`src/rtl/dmem_arbiter.sv`:
```
// Two-port round-robin arbiter/sequencer for a single-port byte-addressed data memory.
// Optional grant statistics are enabled with `define DMEM_ARB_STATS_EN.
module dmem_arbiter #(
  parameter int   ADDR_W    = 32,
  parameter int   DATA_W    = 32,
  parameter logic INIT_LAST = 1'b1
) (
  input  logic              clk,
  input  logic              reset,
  input  logic              req0,
  input  logic              we0,
  input  logic [2:0]        ctrl0,
  input  logic [ADDR_W-1:0] addr0,
  input  logic [DATA_W-1:0] wdata0,
  output logic [DATA_W-1:0] rdata0,
  output logic              ack0,
  input  logic              req1,
  input  logic              we1,
  input  logic [2:0]        ctrl1,
  input  logic [ADDR_W-1:0] addr1,
  input  logic [DATA_W-1:0] wdata1,
  output logic [DATA_W-1:0] rdata1,
  output logic              ack1,
  output logic              mem_write,
  output logic [2:0]        mem_ctrl,
  output logic [ADDR_W-1:0] mem_addr,
  output logic [DATA_W-1:0] mem_wdata,
  input  logic [DATA_W-1:0] mem_rdata,
  output logic              busy
`ifdef DMEM_ARB_STATS_EN
  ,
  input  logic              stats_clr,
  output logic [15:0]       grant_cnt0,
  output logic [15:0]       grant_cnt1
`endif
);

  localparam logic [2:0] CTRL_NOP = 3'b111;

  typedef enum logic [1:0] {
    IDLE   = 2'd0,
    ACCESS = 2'd1,
    RESP   = 2'd2
  } state_t;

  state_t              state, state_nxt;
  logic                last;
  logic                grant, grant_id;
  logic                win_p0, we_p0;
  logic [2:0]          ctrl_p0;
  logic [ADDR_W-1:0]   addr_p0;
  logic [DATA_W-1:0]   wdata_p0;

  always_comb begin
    state_nxt = state;
    grant     = 1'b0;
    grant_id  = 1'b0;
    case (state)
      IDLE: begin
        // On a tie the port that was not served last wins.
        if (req0 && req1) begin
          grant    = 1'b1;
          grant_id = ~last;
        end else if (req0) begin
          grant    = 1'b1;
        end else if (req1) begin
          grant    = 1'b1;
          grant_id = 1'b1;
        end
        if (grant) state_nxt = ACCESS;
      end
      ACCESS:  state_nxt = RESP;
      RESP:    state_nxt = IDLE;
      default: state_nxt = IDLE;
    endcase
  end

  // Stage p0: capture the winning request in IDLE
  always_ff @(posedge clk or negedge reset) begin
    if (!reset) begin
      state    <= IDLE;
      last     <= INIT_LAST;
      win_p0   <= 1'b0;
      we_p0    <= 1'b0;
      ctrl_p0  <= CTRL_NOP;
      addr_p0  <= '0;
      wdata_p0 <= '0;
    end else begin
      state <= state_nxt;
      if (grant) begin
        win_p0   <= grant_id;
        we_p0    <= grant_id ? we1    : we0;
        ctrl_p0  <= grant_id ? ctrl1  : ctrl0;
        addr_p0  <= grant_id ? addr1  : addr0;
        wdata_p0 <= grant_id ? wdata1 : wdata0;
      end
      if (state == RESP) last <= win_p0;
    end
  end

  // Stage p1: memory access, read data registered for the winner
  always_ff @(posedge clk or negedge reset) begin
    if (!reset) begin
      rdata0 <= '0;
      rdata1 <= '0;
    end else if (state == ACCESS) begin
      if (win_p0) rdata1 <= mem_rdata;
      else        rdata0 <= mem_rdata;
    end
  end

  assign mem_write = (state == ACCESS) && we_p0;
  assign mem_ctrl  = (state == ACCESS) ? ctrl_p0 : CTRL_NOP;
  assign mem_addr  = addr_p0;
  assign mem_wdata = wdata_p0;
  assign busy      = (state != IDLE);

  // Stage p2: response cycle
  assign ack0 = (state == RESP) && !win_p0;
  assign ack1 = (state == RESP) &&  win_p0;

`ifdef DMEM_ARB_STATS_EN
  function automatic logic [15:0] sat_inc(input logic [15:0] v);
    return (v == 16'hFFFF) ? v : v + 16'd1;
  endfunction

  always_ff @(posedge clk or negedge reset) begin
    if (!reset) begin
      grant_cnt0 <= '0;
      grant_cnt1 <= '0;
    end else if (stats_clr) begin
      grant_cnt0 <= '0;
      grant_cnt1 <= '0;
    end else begin
      if (ack0) grant_cnt0 <= sat_inc(grant_cnt0);
      if (ack1) grant_cnt1 <= sat_inc(grant_cnt1);
    end
  end
`endif

endmodule

```
`config.mk`:
```
export PLATFORM = ihp-sg13g2
export DESIGN_NAME = dmem_arbiter
export DESIGN_NICKNAME = d
export VERILOG_FILES = /design/src/rtl/dmem_arbiter.sv
export SDC_FILE = /design/constraint.sdc
export NUM_CORES = 1
export LEC_CHECK = 0
export ABC_CLOCK_PERIOD_IN_PS = 1100
export BUFFER_PORTS_ARGS = -buffer_cell sg13g2_buf_2
export CAP_MARGIN = 0
export CORE_MARGIN = 24
export CORE_UTILIZATION = 44
export CTS_BUF_LIST = sg13g2_buf_4 sg13g2_buf_8
export DETAILED_ROUTE_END_ITERATION = 8
export GPL_ROUTABILITY_DRIVEN = 0
export PLACE_DENSITY = 0.79
export REMOVE_ABC_BUFFERS = 1
export SYNTH_ARGS = -nofsm -noshare
export SYNTH_HDL_FRONTEND = slang
export SYNTH_SLANG_ARGS = --single-unit
```
`constraint.sdc`:
```
create_clock -name clk -period 1.1 [get_ports clk]
set_clock_uncertainty 0.15 [all_clocks]
set_input_delay 0.22 -clock clk [delete_from_list [all_inputs] [get_ports clk]]
set_output_delay 0.22 -clock clk [all_outputs]
set_load 0.02 [all_outputs]
```
### Word level (Yosys, flattened, before mapping)

Index checks and enable logic that the tools add are counted.

* eq/ne operators: 3
* muxes and demuxes: 15
* bitwise logic cells: 2
* reductions and logical operators: 9

Operators by type and width (number)
* two-way mux 32 bit: 2
* two-way mux 1 bit: 9
* two-way mux 3 bit: 2
* logical AND 1 bit: 4
* one-hot mux 2 bit (2 select lines): 1
* AND reduction 2 bit: 2
* == test 2 x 1 -> 1 bit, second input constant: 1
* == test 2 bit, second input constant: 1
* logical NOT 2 bit: 1
* two-way mux 2 bit: 1
* inequality test 2 bit, second input constant: 1
* NOT 1 bit: 2
* nonzero test 2 bit: 1
* logical NOT 1 bit: 1

* register bits: 136
* input port bits: 172
* output and inout port bits: 135
* logic and storage cells: 38

### Logic depth before layout (Yosys ltp)

Gate-level depths: netlist (run 1).

* word-level depth: 6
* mapped depth: 7
* depth with buffers taken out: 4

### Worst setup path after synthesis (run 1)

No wires, ideal clock.

* kind: flip-flop to flip-flop
* from: register state[0]
* to: register rdata0[10]
* data arrival time: 0.809 ns
* data required time: 0.828 ns
* setup slack: 0.019 ns
* cell stages (with the launch flop): 7
* clock period less this slack: 1.081 ns
* path through: dfrbpq_1 nor2b_2 buf_8 nor2b_2 buf_8 buf_8 mux2_1

* cells in the longest elaborated chain, start to end: 2

Ends and longest elaborated chain
* from (decl): line 46 `state_t state, state_nxt;`
* from (signal assigned): line 89 `state <= state_nxt;`
* == test 2 x 1 -> 1 bit: line 106 `end else if (state == ACCESS) begin`
* AND reduction 2 bit (no source line)
* to (signal assigned): line 108 `else rdata0 <= mem_rdata;`
* to (decl): line 15 `output logic [DATA_W-1:0] rdata0,`

Every way passes these cells.
A chain may end at the register's enable or synchronous reset.

### Final worst setup path (run 1)

* from: register state[1]
* to: register rdata0[17]

Same word-level chain as after synthesis.

==> results.md, run 1 <==
GRT:
- Entering global routing, the biggest net connects 17 pins.
- The number of global-route vias before repair was 7187.
- Across every metal layer, demand over resource in global routing totals 0.135.
- The total congestion overflow after global routing is 0.
- The initial antenna violation count came to 0.
- The first global-routing pass estimated between 60 and 70 mm of wire.

Final layout:
- The antenna diode instance count is 0.
- Fill cells in the final layout number between 500 and 600.
- Summing all multi-input logic gate instances after layout gives 3640 sq um.
- The net count reported at finish is 1322.
- The layout-stage area growth over the synthesis result is 92.6%.
- The register area is 6660 sq um.
- The final core area utilization is 0.866.
- The fraction of layout instances using a drive strength above 1 is 0.490.

CTS:
- The later pin in the worst-skew pair is clocked with a latency of 0.30 ns.
- The H-tree generated during clock tree synthesis spans 5 levels.
- The clock transition at the register clock pins on the worst setup and hold paths after CTS is 0.04 ns.
- The clock tree root buffer cell is sg13g2_buf_8.
- Counting along the longest clock path gives a buffer depth of 3.
- The tree built by TritonCTS fans out to about 140 sinks.
- TritonCTS built the clock tree.
- The total CTS buffers is 49.

Die:
- The floorplan step defined a core boundary enclosing 24500 sq um.
- For this configuration, the core starts out at a cell density of 0.450.
- The floorplan step defined a die boundary enclosing between 40000 and 50000 sq um.
- The die span in x is 206 microns.
- The total I/O pin count is 307.
- The total number of tap cells is 0.
- The floorplan has 41 rows.
- The die height is 206 microns.

Placed design:
- Buffers placed on the I/O ports in this run total 306.
- The half-perimeter wire length after detailed placement is 25.5 mm.

Critical path:
- The critical path goes through buf_2, nor2b_2, buf_1, buf_2, nor2b_2, buf_8, buf_16, mux2_1.
- The setup path with the least slack is of type reg2reg.
- At the worst endpoint, the required time is approximately 1.1 ns.
- Data arrives at the worst endpoint at 1.39 ns.
- The peak fanout along the critical path is 7.
- The cell class contributing the biggest share of worst-path delay is buffers and inverters.
- Together, buffers and inverters on the worst path number 5.
- STA classifies the critical path endpoint as a flip-flop.
- For this run, the slowest stage of the critical path takes 0.22 ns.
- The worst setup path is launched from a flip-flop.
- The slowest stage of the critical path belongs to the cell sg13g2_mux2_1.

STA:
- Setup repair after global routing could not meet its margin everywhere.
- The number of max-fanout violations in the final report was 1.
- The final-report max-slew violation count is 0.
- The normalized max-slew margin is 0.905.
- The part of the cycle the worst path needs is 1.24.
- Hold is met by 0.0442 ns.
- The setup slack of the critical path after layout is -0.264 ns.
- The highest clock rate is 0.733 GHz.
- The count of final hold-check violations is 0.
- The minimum period implied by the final worst setup slack is 1.36 ns.
- At the pin with the least slew margin, the transition time is 0.239 ns.
- The final setup violation count is 140.

Power and ir drop:
- For this design the ratio of total power to cell area is 1440 nW/um^2.
- The power consumption is 30.7 mW.
- The peak ir drop on the vdd network is just over 0.02 V.
- The analysis attributes to cell leakage a power of 535 nW.

Logic synthesis:
- After synthesis, the cell types taking the most area are sg13g2_dfrbpq_1 (60%), sg13g2_mux2_1 (11%), sg13g2_a22oi_1 (6.4%).
- The unique cell type count in the Yosys netlist is 22.
- The count of mapped cells out of synthesis is between 500 and 600.
- The top-area cell type share of the netlist area is 0.603.
- The cell area that synthesis handed to floorplanning was 11000 sq um.
- The most frequently used flop master after synthesis is sg13g2_dfrbpq_1.
- The count of state elements after synthesis is between 100 and 150.
- The most area-hungry cell type in the Yosys netlist is sg13g2_dfrbpq_1.
- Sorting the synthesized cells by how often they occur yields sg13g2_dfrbpq_1 (136), sg13g2_nand2_1 (71), sg13g2_inv_1 (67), sg13g2_mux2_1 (67), sg13g2_a22oi_1 (65).
- For this run, the number of Yosys warnings is 1.
- The register area share after synthesis is 0.603.
- The leading cell type by number of instances after synthesis is sg13g2_dfrbpq_1.
- In this run the mean area of a mapped cell was about 21 sq um.

Drt:
- In this run, the number of DRC markers left after iteration 0 of detailed routing was 709.
- The final wirelength is 47.2 mm.
- The first TritonRoute pass finished after 4 iterations.
- The final antenna-violating net count is 0.
- In the routed layout, each cell is associated on average with a via count of 6.29.
- For this block, the via count after detailed routing is slightly above 7000.
- Dividing the detail-routed wire length by the instance count gives approximately 41 microns.
- The remaining routing DRC violations is 0.

Flow run:
- Max-cap violations in this run came to 0.

Status:
- The checks that failed: max-fanout violations, negative setup slack.
- The run finished, with violations left.

Hold path:
- The tightest min-delay check is of the in2async type.
## repair_timing
| item | 4_1_cts | 5_1_grt |
|---|---|---|
| setup buffers | 19 | 20 |
| gates cloned | 0 | 0 |
| endpoints found under the hold margin | 130 | 0 |
| pin swaps | 34 | 77 |
| resized for setup | 184 | 92 |
| endpoints found under the setup margin | 78 | 141 |
| hold buffers | 166 | 0 |
## through the flow
stage               setup slack [ns]  instance area, sq um  std cells  setup TNS (ns)
floorplan                      -1.67                 10300        490         -132.10
global placement             -0.0939                 14400        901           -4.60
detailed placement            -0.150                 14400        902           -5.79
CTS                           -0.172                 20300       1143          -10.51
global route                  -0.289                 21300       1156          -27.53
finish                        -0.264                 21300       1156          -22.19
## flip-flops by register name, summed over array words and instances, names as in the netlist
signal     cells
mem_addr      32
rdata1        32
last           1
we_p0          1
rdata0        32
mem_wdata     32
win_p0         1
state          2
ctrl_p0        3
## kinds of logic after synthesis
logic type,share of synthesized area
buffers and inverters,0.101
muxes,0.110
DFF,0.603
and+or+nand+nor,0.0598
AOI/OAI and AO/OA,0.125
## cells in the final DEF (no fill, tap or decap)
cell type	Yosys	routed
sg13g2_buf_2	8	315
sg13g2_dlygate4sd3_1	0	166
sg13g2_dfrbpq_1	136	135
sg13g2_buf_8	17	94
sg13g2_inv_1	67	73
sg13g2_mux2_1	67	67
sg13g2_a21oi_2	9	65
sg13g2_a22oi_1	65	65
sg13g2_nand2_1	71	55
sg13g2_buf_16	2	55
sg13g2_buf_1	0	19
sg13g2_nand2_2	1	17
sg13g2_buf_4	13	9
sg13g2_nor2b_2	2	4
sg13g2_nor2_1	3	3
sg13g2_o21ai_1	3	3
sg13g2_inv_2	0	2
sg13g2_and2_1	2	1
sg13g2_and2_2	0	1
sg13g2_nor2_2	1	1
sg13g2_nand2b_2	0	1
sg13g2_nand2b_1	2	1
sg13g2_and3_2	0	1
sg13g2_nand3_1	1	1
sg13g2_a21o_1	1	1
sg13g2_dfrbpq_2	0	1
## final timing paths
kind	cells after the start	slack (ns)	end	from
max	8	-0.26	rdata0[17]	state[1]
min	1	0.04	rdata1[22]	reset
max reg2reg	8	-0.26	rdata0[17]	state[1]
min reg2reg	2	0.15	mem_wdata[21]	mem_wdata[21]
max in group asynchronous	4	0.28	mem_addr[7]	reset
min in group clk	3	0.05	ctrl_p0[2]	ctrl1[2]
## power breakdown
group	internal, mW	switching, mW	total [mW]
Sequential	10.1	1.09	11.2
Combinational	8.04	6.35	14.4
Clock	3.28	1.79	5.07
Total	21.4	9.23	30.7
## routing by layer
metal   global-route usage  up-vias  wire length (microns)
Metal5                   0        -                      0
Metal3               0.192      496                  18800
Metal2               0.350     3608                  24600
Metal1                   -     3173                      -
Metal4              0.0154        0                   3770
## layout make-up
| cell class | instances | area share |
|---|---|---|
| Timing Repair Buffer | 609 | 0.442 |
| Clock inverter | 8 | 0.00205 |
| Clock buffer | 49 | 0.0544 |
| Sequential cell | 136 | 0.313 |
| Inverter | 67 | 0.0173 |
| Multi-Input combinational cell | 287 | 0.171 |
## worst reg2reg max path: cells and delay by family (launching register included)
| kind | cells | stage delay (ns) |
|---|---|---|
| simple gates | 2 | 0.20 |
| flops | 1 | 0.17 |
| mux | 1 | 0.22 |
| buf+inv | 5 | 0.49 |
No activity file was read; power rests on OpenSTA's default activity.
==> run 2, diff against run 1 <==
--- a/config.mk
+++ b/config.mk
@@ -7,7 +7,7 @@
 export LEC_CHECK = 0
 export ABC_CLOCK_PERIOD_IN_PS = 1100
 export BUFFER_PORTS_ARGS = -buffer_cell sg13g2_buf_2
-export CAP_MARGIN = 0
+export CAP_MARGIN = 25
 export CORE_MARGIN = 24
 export CORE_UTILIZATION = 44
 export CTS_BUF_LIST = sg13g2_buf_4 sg13g2_buf_8
@@ -15,6 +15,7 @@
 export GPL_ROUTABILITY_DRIVEN = 0
 export PLACE_DENSITY = 0.79
 export REMOVE_ABC_BUFFERS = 1
+export SKIP_LAST_GASP = 1
 export SYNTH_ARGS = -nofsm -noshare
 export SYNTH_HDL_FRONTEND = slang
 export SYNTH_SLANG_ARGS = --single-unit
==> results.md, run 2 (synthesis gave the netlist of run 1 again) <==
Status:
- Status: finished with violations (unchanged).
- Violated checks: max-fanout violations, negative setup slack (unchanged).

Placed design:
- The half-perimeter wire length after detailed placement came to 25.5 mm (unchanged).
- The worst setup slack after placement is -0.150 ns (unchanged).
- The number of port buffers is 306 (unchanged).

CTS:
- The worst-case clock buffer depth is 3 (unchanged).
- The TritonCTS clock tree is built (unchanged).
- The clock latency on the worst-skew pair is 0.30 ns (about the same).
- The clock transition at the register clock pins on the worst setup and hold paths after CTS is 0.02 ns (was 0.04 ns).
- The maximum level of the CTS H-tree is 5 (unchanged).
- The total CTS buffers is 49 (unchanged).
- The clock net sink count was 136 (unchanged).
- The clock tree root buffer cell is sg13g2_buf_8 (unchanged).

Final layout:
- Highest-count cells in the layout ignoring fill and taps: sg13g2_buf_2 (313), sg13g2_dlygate4sd3_1 (166), sg13g2_dfrbpq_1 (135) (was sg13g2_buf_2 (315), sg13g2_dlygate4sd3_1 (166), sg13g2_dfrbpq_1 (135)).
- The layout-stage area growth over the synthesis result was 88.2% (was 92.6%).
- The net count reported at finish is 1314 (was 1322).
- The antenna diode instance count is 0 (unchanged).
- The fraction of layout instances using a drive strength above 1 is 0.481 (was 0.490).
- The most frequent standard cell in the layout excluding fill and tap cells is sg13g2_buf_2 (unchanged).

GRT:
- The initial antenna violation count is 0 (unchanged).
- The busiest layer in global routing is Metal2 (unchanged).
- The global-route total usage across every layer came to 0.135 (about the same).
- The total congestion overflow after global routing came to 0 (unchanged).
- The wire length of the first global-routing pass is 62.4 mm (about the same).
- The fraction of Metal3 tracks used by global routing is 0.194 (was 0.192).
- The Metal2 track demand over resource in global routing is 0.354 (was 0.350).
- The Metal4 demand-to-capacity share in global routing came to 0.0113 (was 0.0154).
- The number of global-route vias before repair is 7144 (was 7187).
- The pin count of the biggest net entering global routing is 17 (unchanged).

Drt:
- The number of optimization iterations in the first detailed-route pass is 5 (was 4).
- The vias per cell is 6.26 (was 6.29).
- The final wirelength is 45.8 mm (was 47.2 mm).
- The Metal4 wirelength from detailed routing was 3.30 mm (was 3.77 mm).
- The amount of wire on Metal3 after detailed routing is 18.6 mm (was 18.8 mm).
- The final antenna-violating net count was 0 (unchanged).
- The first-iteration detailed-routing DRC count is 672 (was 709).
- The detailed-route wire length per cell is 39.9 microns (was 40.8 microns).
- The Metal2 routed wirelength after detailed routing is 23.9 mm (was 24.6 mm).
- The remaining routing DRC violations is 0 (unchanged).
- The number of vias after detailed routing is 7183 (was 7277).

Power and ir drop:
- The leakage power of the design is 545 nW (was 535 nW).
- The power per standard cell area is 1440 nW/um^2 (about the same).
- The peak ir drop on the vdd network came to 0.0119 V (was 0.0202 V).

Hold path:
- The class of the tightest hold or removal check was in2reg (was in2async).
- Along the worst hold path, the cell count comes to 3.

STA:
- The part of the cycle the worst path needs came to 1.17 (was 1.24).
- The number of max-fanout violations in the final report is 1 (unchanged).
- The setup total negative slack was -12.51 ns (was -22.19 ns).
- RSZ-0062 raised after global routing: yes (unchanged).
- The minimum period implied by the final worst setup slack came to 1.29 ns (was 1.36 ns).
- The final-report max-slew violation count is 0 (unchanged).
- The final setup violation count is 140 (unchanged).
- The setup slack of the critical path after layout was -0.188 ns (was -0.264 ns).
- The transition at the pin with the smallest max-transition slack is 0.248 ns (was 0.239 ns).
- The highest clock rate is 0.777 GHz (was 0.733 GHz).
- The count of final hold-check violations is 0 (unchanged).
- The normalized max-slew margin was 0.901 (was 0.905).

Critical path:
- The worst setup path category is reg2out (was reg2reg).
- The number of cells traversed by the worst register-to-register path is 8 (unchanged).
- The peak fanout along the critical path is 3 (was 7).
- The data required time of the worst path is 0.73 ns (was 1.12 ns).
- The launching element type of the critical path was a flip-flop (unchanged).
- The type of destination of the critical path is a primary output (was flip-flop).
- The data arrival time at the worst-slack endpoint came to 0.92 ns (was 1.39 ns).

Die:
- The placement row count was 41 (unchanged).
- The total I/O pin count was 307 (unchanged).
- The die height is 206 microns (unchanged).
- The total number of tap cells is 0 (unchanged).
- The area of the die is 42600 sq um (unchanged).
- The core area came to 24500 sq um (unchanged).
- The effective utilization at floorplan is 0.450 (unchanged).
- The die span in x was 206 microns (unchanged).

Flow run:
- The max-cap check violation count is 0 (unchanged).
[run 2: changes by cell type in the layout (fill, tap and decap cells not counted), sizes merged]
cell | previous run | this run
buf | 492 | 484
[run 2: area by class of cell]
| cell class | instances | area (sq um) |
|---|---|---|
| Sequential cell | 136 | 6660 |
| Clock buffer | 49 | 1160 |
| Multi-Input combinational cell | 287 | 3620 |
| Clock inverter | 8 | 43.5 |
| Fill cell | 646 | 3760 |
| Inverter | 67 | 367 |
| Timing Repair Buffer | 601 | 8930 |
[run 2: timing repair]
item,in CTS,in global routing
endpoints found under the hold margin,130,0
endpoints found under the setup margin,78,141
pin swaps,34,46
gates resized for setup,179,61
setup buffers,19,11
hold buffers,166,0
[run 2: path summary, 6_finish.rpt]
check / startpoint / end / slack (ns)
setup / recovery: state[1] / ack0 / -0.19
max in group asynchronous: reset / mem_addr[7] / 0.28
min in group asynchronous: reset / rdata0[22] / 0.05
hold / removal: ctrl0[2] / ctrl_p0[2] / 0.03
setup reg to reg: state[1] / mem_addr[10] / -0.19
hold reg to reg: mem_addr[4] / mem_addr[4] / 0.15
[run 2: critical path, stage by stage, from the launching register on]
cell,delay [ns]
sg13g2_dfrbpq_1,0.17
sg13g2_buf_2,0.08
sg13g2_nor2b_2,0.12
sg13g2_nor2b_2,0.15
sg13g2_buf_8,0.10
[run 2: metrics by stage]
stage / cell area, sq um / util / cells / power, mW / hold slack [ns]
after floorplan: 10300 / - / 490 / 14.5 / 0.112
after global placement: 14400 / 0.587 / 901 / 19.5 / 0.126
after global routing: 20800 / 0.847 / 1148 / 30.9 / 0.0174
after detailed placement: 14400 / 0.588 / 902 / 19.7 / 0.132
after CTS: 20200 / 0.824 / 1143 / 28.1 / 0.00291
final: 20800 / 0.847 / 1148 / 29.9 / 0.0319
[run 2: where the power goes]
group | switching, mW | internal, mW | total (mW)
combinational | 6.15 | 7.53 | 13.7
clock | 1.77 | 3.28 | 5.04
sequential | 1.08 | 10.1 | 11.2
total | 9.00 | 20.9 | 29.9
[run 2: routing by layer]
layer,up-vias,part of all wire
Metal5,-,0.0010
Metal4,4,0.072
Metal3,465,0.41
Metal2,3566,0.52
Metal1,3148,-
==> run 3, diff against run 2 <==
--- a/config.mk
+++ b/config.mk
@@ -5,15 +5,15 @@
 export SDC_FILE = /design/constraint.sdc
 export NUM_CORES = 1
 export LEC_CHECK = 0
-export ABC_CLOCK_PERIOD_IN_PS = 1100
+export ABC_CLOCK_PERIOD_IN_PS = 1360
 export BUFFER_PORTS_ARGS = -buffer_cell sg13g2_buf_2
 export CAP_MARGIN = 25
 export CORE_MARGIN = 24
-export CORE_UTILIZATION = 44
+export CORE_UTILIZATION = 45
 export CTS_BUF_LIST = sg13g2_buf_4 sg13g2_buf_8
 export DETAILED_ROUTE_END_ITERATION = 8
 export GPL_ROUTABILITY_DRIVEN = 0
-export PLACE_DENSITY = 0.79
+export PLACE_DENSITY = 0.77
 export REMOVE_ABC_BUFFERS = 1
 export SKIP_LAST_GASP = 1
 export SYNTH_ARGS = -nofsm -noshare
==> constraint.sdc (replaced) <==
create_clock -name clk -period 1.36 [get_ports clk]
set_clock_uncertainty 0.15 [all_clocks]
set_input_delay 0.272 -clock clk [delete_from_list [all_inputs] [get_ports clk]]
set_output_delay 0.272 -clock clk [all_outputs]
set_load 0.02 [all_outputs]
==> results.md, run 3 (synthesis gave the netlist of run 1 again) <==
Status:
- Status: finished with violations (unchanged).
- Violated checks: max-fanout violations (was max-fanout violations, negative setup slack).

Critical path:
- The cell at the slowest stage of the critical path is sg13g2_dfrbpq_2 (was sg13g2_dfrbpq_1).
- The buffering stage count on the worst path with inverters included is 1 (was 2).
- The worst setup path category was reg2out (unchanged).
- The slack of the worst reg-to-reg path is 0.08 ns (was -0.19 ns).
- The data arrival time at the worst-slack endpoint is 0.90 ns (was 0.92 ns).
- The data required time of the worst path was 0.94 ns (was 0.73 ns).
- The cell class contributing the biggest share of worst-path delay is simple AND/OR/NAND/NOR gates (unchanged).
- The peak fanout along the critical path is 7 (was 3).
- The worst stage delay on the critical path is 0.19 ns (was 0.17 ns).
- The type of destination of the critical path is a primary output (unchanged).
- Sequence of cells on the critical path: nor2b_2, and2_1, buf_8 (was buf_2, nor2b_2, nor2b_2, buf_8).
- The launching element type of the critical path is a flip-flop (unchanged).

Drt:
- The number of vias after detailed routing came to 5863 (was 7183).
- The detailed-route wire length per cell was 34.0 microns (was 39.9 microns).
- The number of optimization iterations in the first detailed-route pass is 5 (unchanged).
- The vias per cell is 5.76 (was 6.26).
- The remaining routing DRC violations is 0 (unchanged).
- The final antenna-violating net count is 0 (unchanged).
- The final wirelength is 34.6 mm (was 45.8 mm).
- The first-iteration detailed-routing DRC count is 553 (was 672).

Hold path:
- The class of the tightest hold or removal check is in2reg (unchanged).

STA:
- The normalized max-slew margin is 0.907 (was 0.901).
- The minimum period implied by the final worst setup slack is around 1.3 ns.
- Timing would allow up to 0.757 GHz.
- The final setup violation count is 0 (was 140).
- The number of max-fanout violations in the final report is 1 (unchanged).
- RSZ-0062 raised after global routing: yes (unchanged).
- The count of final hold-check violations is 0 (unchanged).
- Dividing the final minimum period by the clock period gives 0.971.
- The transition at the pin with the smallest max-transition slack is 0.234 ns (was 0.248 ns).
- The final-report max-slew violation count is 0 (unchanged).

CTS:
- The total CTS buffers was 49 (unchanged).
- The clock tree root buffer cell is sg13g2_buf_8 (unchanged).
- The clock net sink count came to 136 (unchanged).
- The maximum level of the CTS H-tree came to 5 (unchanged).
- The worst-case clock buffer depth is 3 (unchanged).
- The TritonCTS clock tree is built (unchanged).
- The clock latency on the worst-skew pair is 0.30 ns (about the same).
- The clock transition at the register clock pins on the worst setup and hold paths after CTS is 0.02 ns (about the same).

GRT:
- The total congestion overflow after global routing came to 0 (unchanged).
- The initial antenna violation count is 0 (unchanged).
- The wire length of the first global-routing pass is 49.1 mm (was 62.4 mm).
- The number of global-route vias before repair came to 6135 (was 7144).
- The pin count of the biggest net entering global routing was 17 (unchanged).
- The global-route total usage across every layer is 0.107 (was 0.135).

Power and ir drop:
- The leakage power of the design is 635 nW (was 545 nW).
- The power per standard cell area is 1210 nW/um^2 (was 1440 nW/um^2).
- The peak ir drop on the vdd network is 0.00861 V (was 0.0119 V).
- The power consumption came to 19.7 mW (was 29.9 mW).

Die:
- The total I/O pin count is 307 (unchanged).
- The die height is 205 microns (was 206 microns).
- The core area is 23700 sq um (was 24500 sq um).
- The placement row count came to 40 (was 41).
- The area of the die is 41900 sq um (was 42600 sq um).
- The die span in x is 205 microns (was 206 microns).
- The effective utilization at floorplan is 0.467 (was 0.450).
- The total number of tap cells is 0 (unchanged).

Final layout:
- The antenna diode instance count was 0 (unchanged).
- The number of fill cells is 979 (was 646).
- The most frequent standard cell in the layout excluding fill and tap cells is sg13g2_buf_2 (unchanged).
- The register area came to 6660 sq um (unchanged).
- The combined area of the multi-input logic cells is 3270 sq um (was 3620 sq um).
- The net count reported at finish is 1184 (was 1314).
- The fraction of layout instances using a drive strength above 1 was 0.401 (was 0.481).
- The final standard cell count with taps included and fillers excluded is 1018 (was 1148).
- Highest-count cells in the layout ignoring fill and taps: sg13g2_buf_2 (332), sg13g2_dfrbpq_1 (135), sg13g2_inv_1 (75) (was sg13g2_buf_2 (313), sg13g2_dlygate4sd3_1 (166), sg13g2_dfrbpq_1 (135)).
- The layout-stage area growth over the synthesis result is 47.5% (was 88.2%).

Placed design:
- The total placed cells including tap cells is 895 (was 902).
- The number of port buffers is 306 (unchanged).
- The half-perimeter wire length after detailed placement is 25.2 mm (was 25.5 mm).

Flow run:
- The max-cap check violation count is 0 (unchanged).
run 3: cell types whose count changed in the layout (fill, tap and decap cells not counted), sizes merged:
cell         delta
buf            -31
dlygate4sd3    -99
run 3: cell type report:
type / count / share of cell area
clock inverter: 8 / 0.00267
timing repair buffer: 471 / 0.294
inverter: 67 / 0.0224
clock buffer: 49 / 0.0710
sequential: 136 / 0.409
multi-input combinational: 287 / 0.201
run 3: where the power goes:
group | internal (mW) | switching [mW]
Combinational | 3.02 | 3.84
Sequential | 8.19 | 0.729
Clock | 2.65 | 1.30
Total | 13.9 | 5.86
run 3: metrics by stage:
| stage | worst slack (ns) | TNS [ns] | hold slack, ns | cell area [sq um] | util |
|---|---|---|---|---|---|
| final | 0.0390 | 0 | 0.0193 | 16300 | 0.688 |
| after detailed placement | 0.0134 | 0 | 0.128 | 14000 | 0.591 |
| after CTS | 0.00979 | 0 | 0.00284 | 16100 | 0.681 |
| after floorplan | -1.45 | -103.85 | 0.112 | 10300 | - |
| after global placement | 0.0693 | 0 | 0.121 | 14000 | 0.590 |
| after global routing | -0.0274 | -0.0632 | 0.000188 | 16300 | 0.688 |
run 3: final timing paths:
kind,from,to,depth (start not counted)
setup reg to reg,last,mem_wdata[21],7
setup / recovery,state[0],mem_write,3
max in group asynchronous,reset,mem_addr[24],4
min in group asynchronous,reset,mem_wdata[9],1
hold / removal,wdata0[0],mem_wdata[0],3
hold reg to reg,ctrl_p0[1],ctrl_p0[1],2
run 3: worst reg2reg max path, delay by kind of cell (launching register included):
family                 cells  stage delay (ns)
buffers and inverters      3             0.40
and+or+nand+nor            3             0.31
DFF                        1             0.17
AOI/OAI and AO/OA          1             0.11
run 3: routing by layer:
| metal | global-route usage | vias up | wire, microns |
|---|---|---|---|
| Metal5 | 0 | - | 18 |
| Metal4 | 0.00609 | 8 | 2040 |
| Metal3 | 0.188 | 298 | 16900 |
| Metal2 | 0.238 | 2676 | 15600 |
| Metal1 | - | 2881 | - |
run 3: what timing repair did:
item,in CTS,in global routing
gates resized for setup,0,4
hold buffers,58,9
endpoints found under the hold margin,57,10
endpoints found under the setup margin,4,7
pin swaps,0,1
setup buffers,0,0
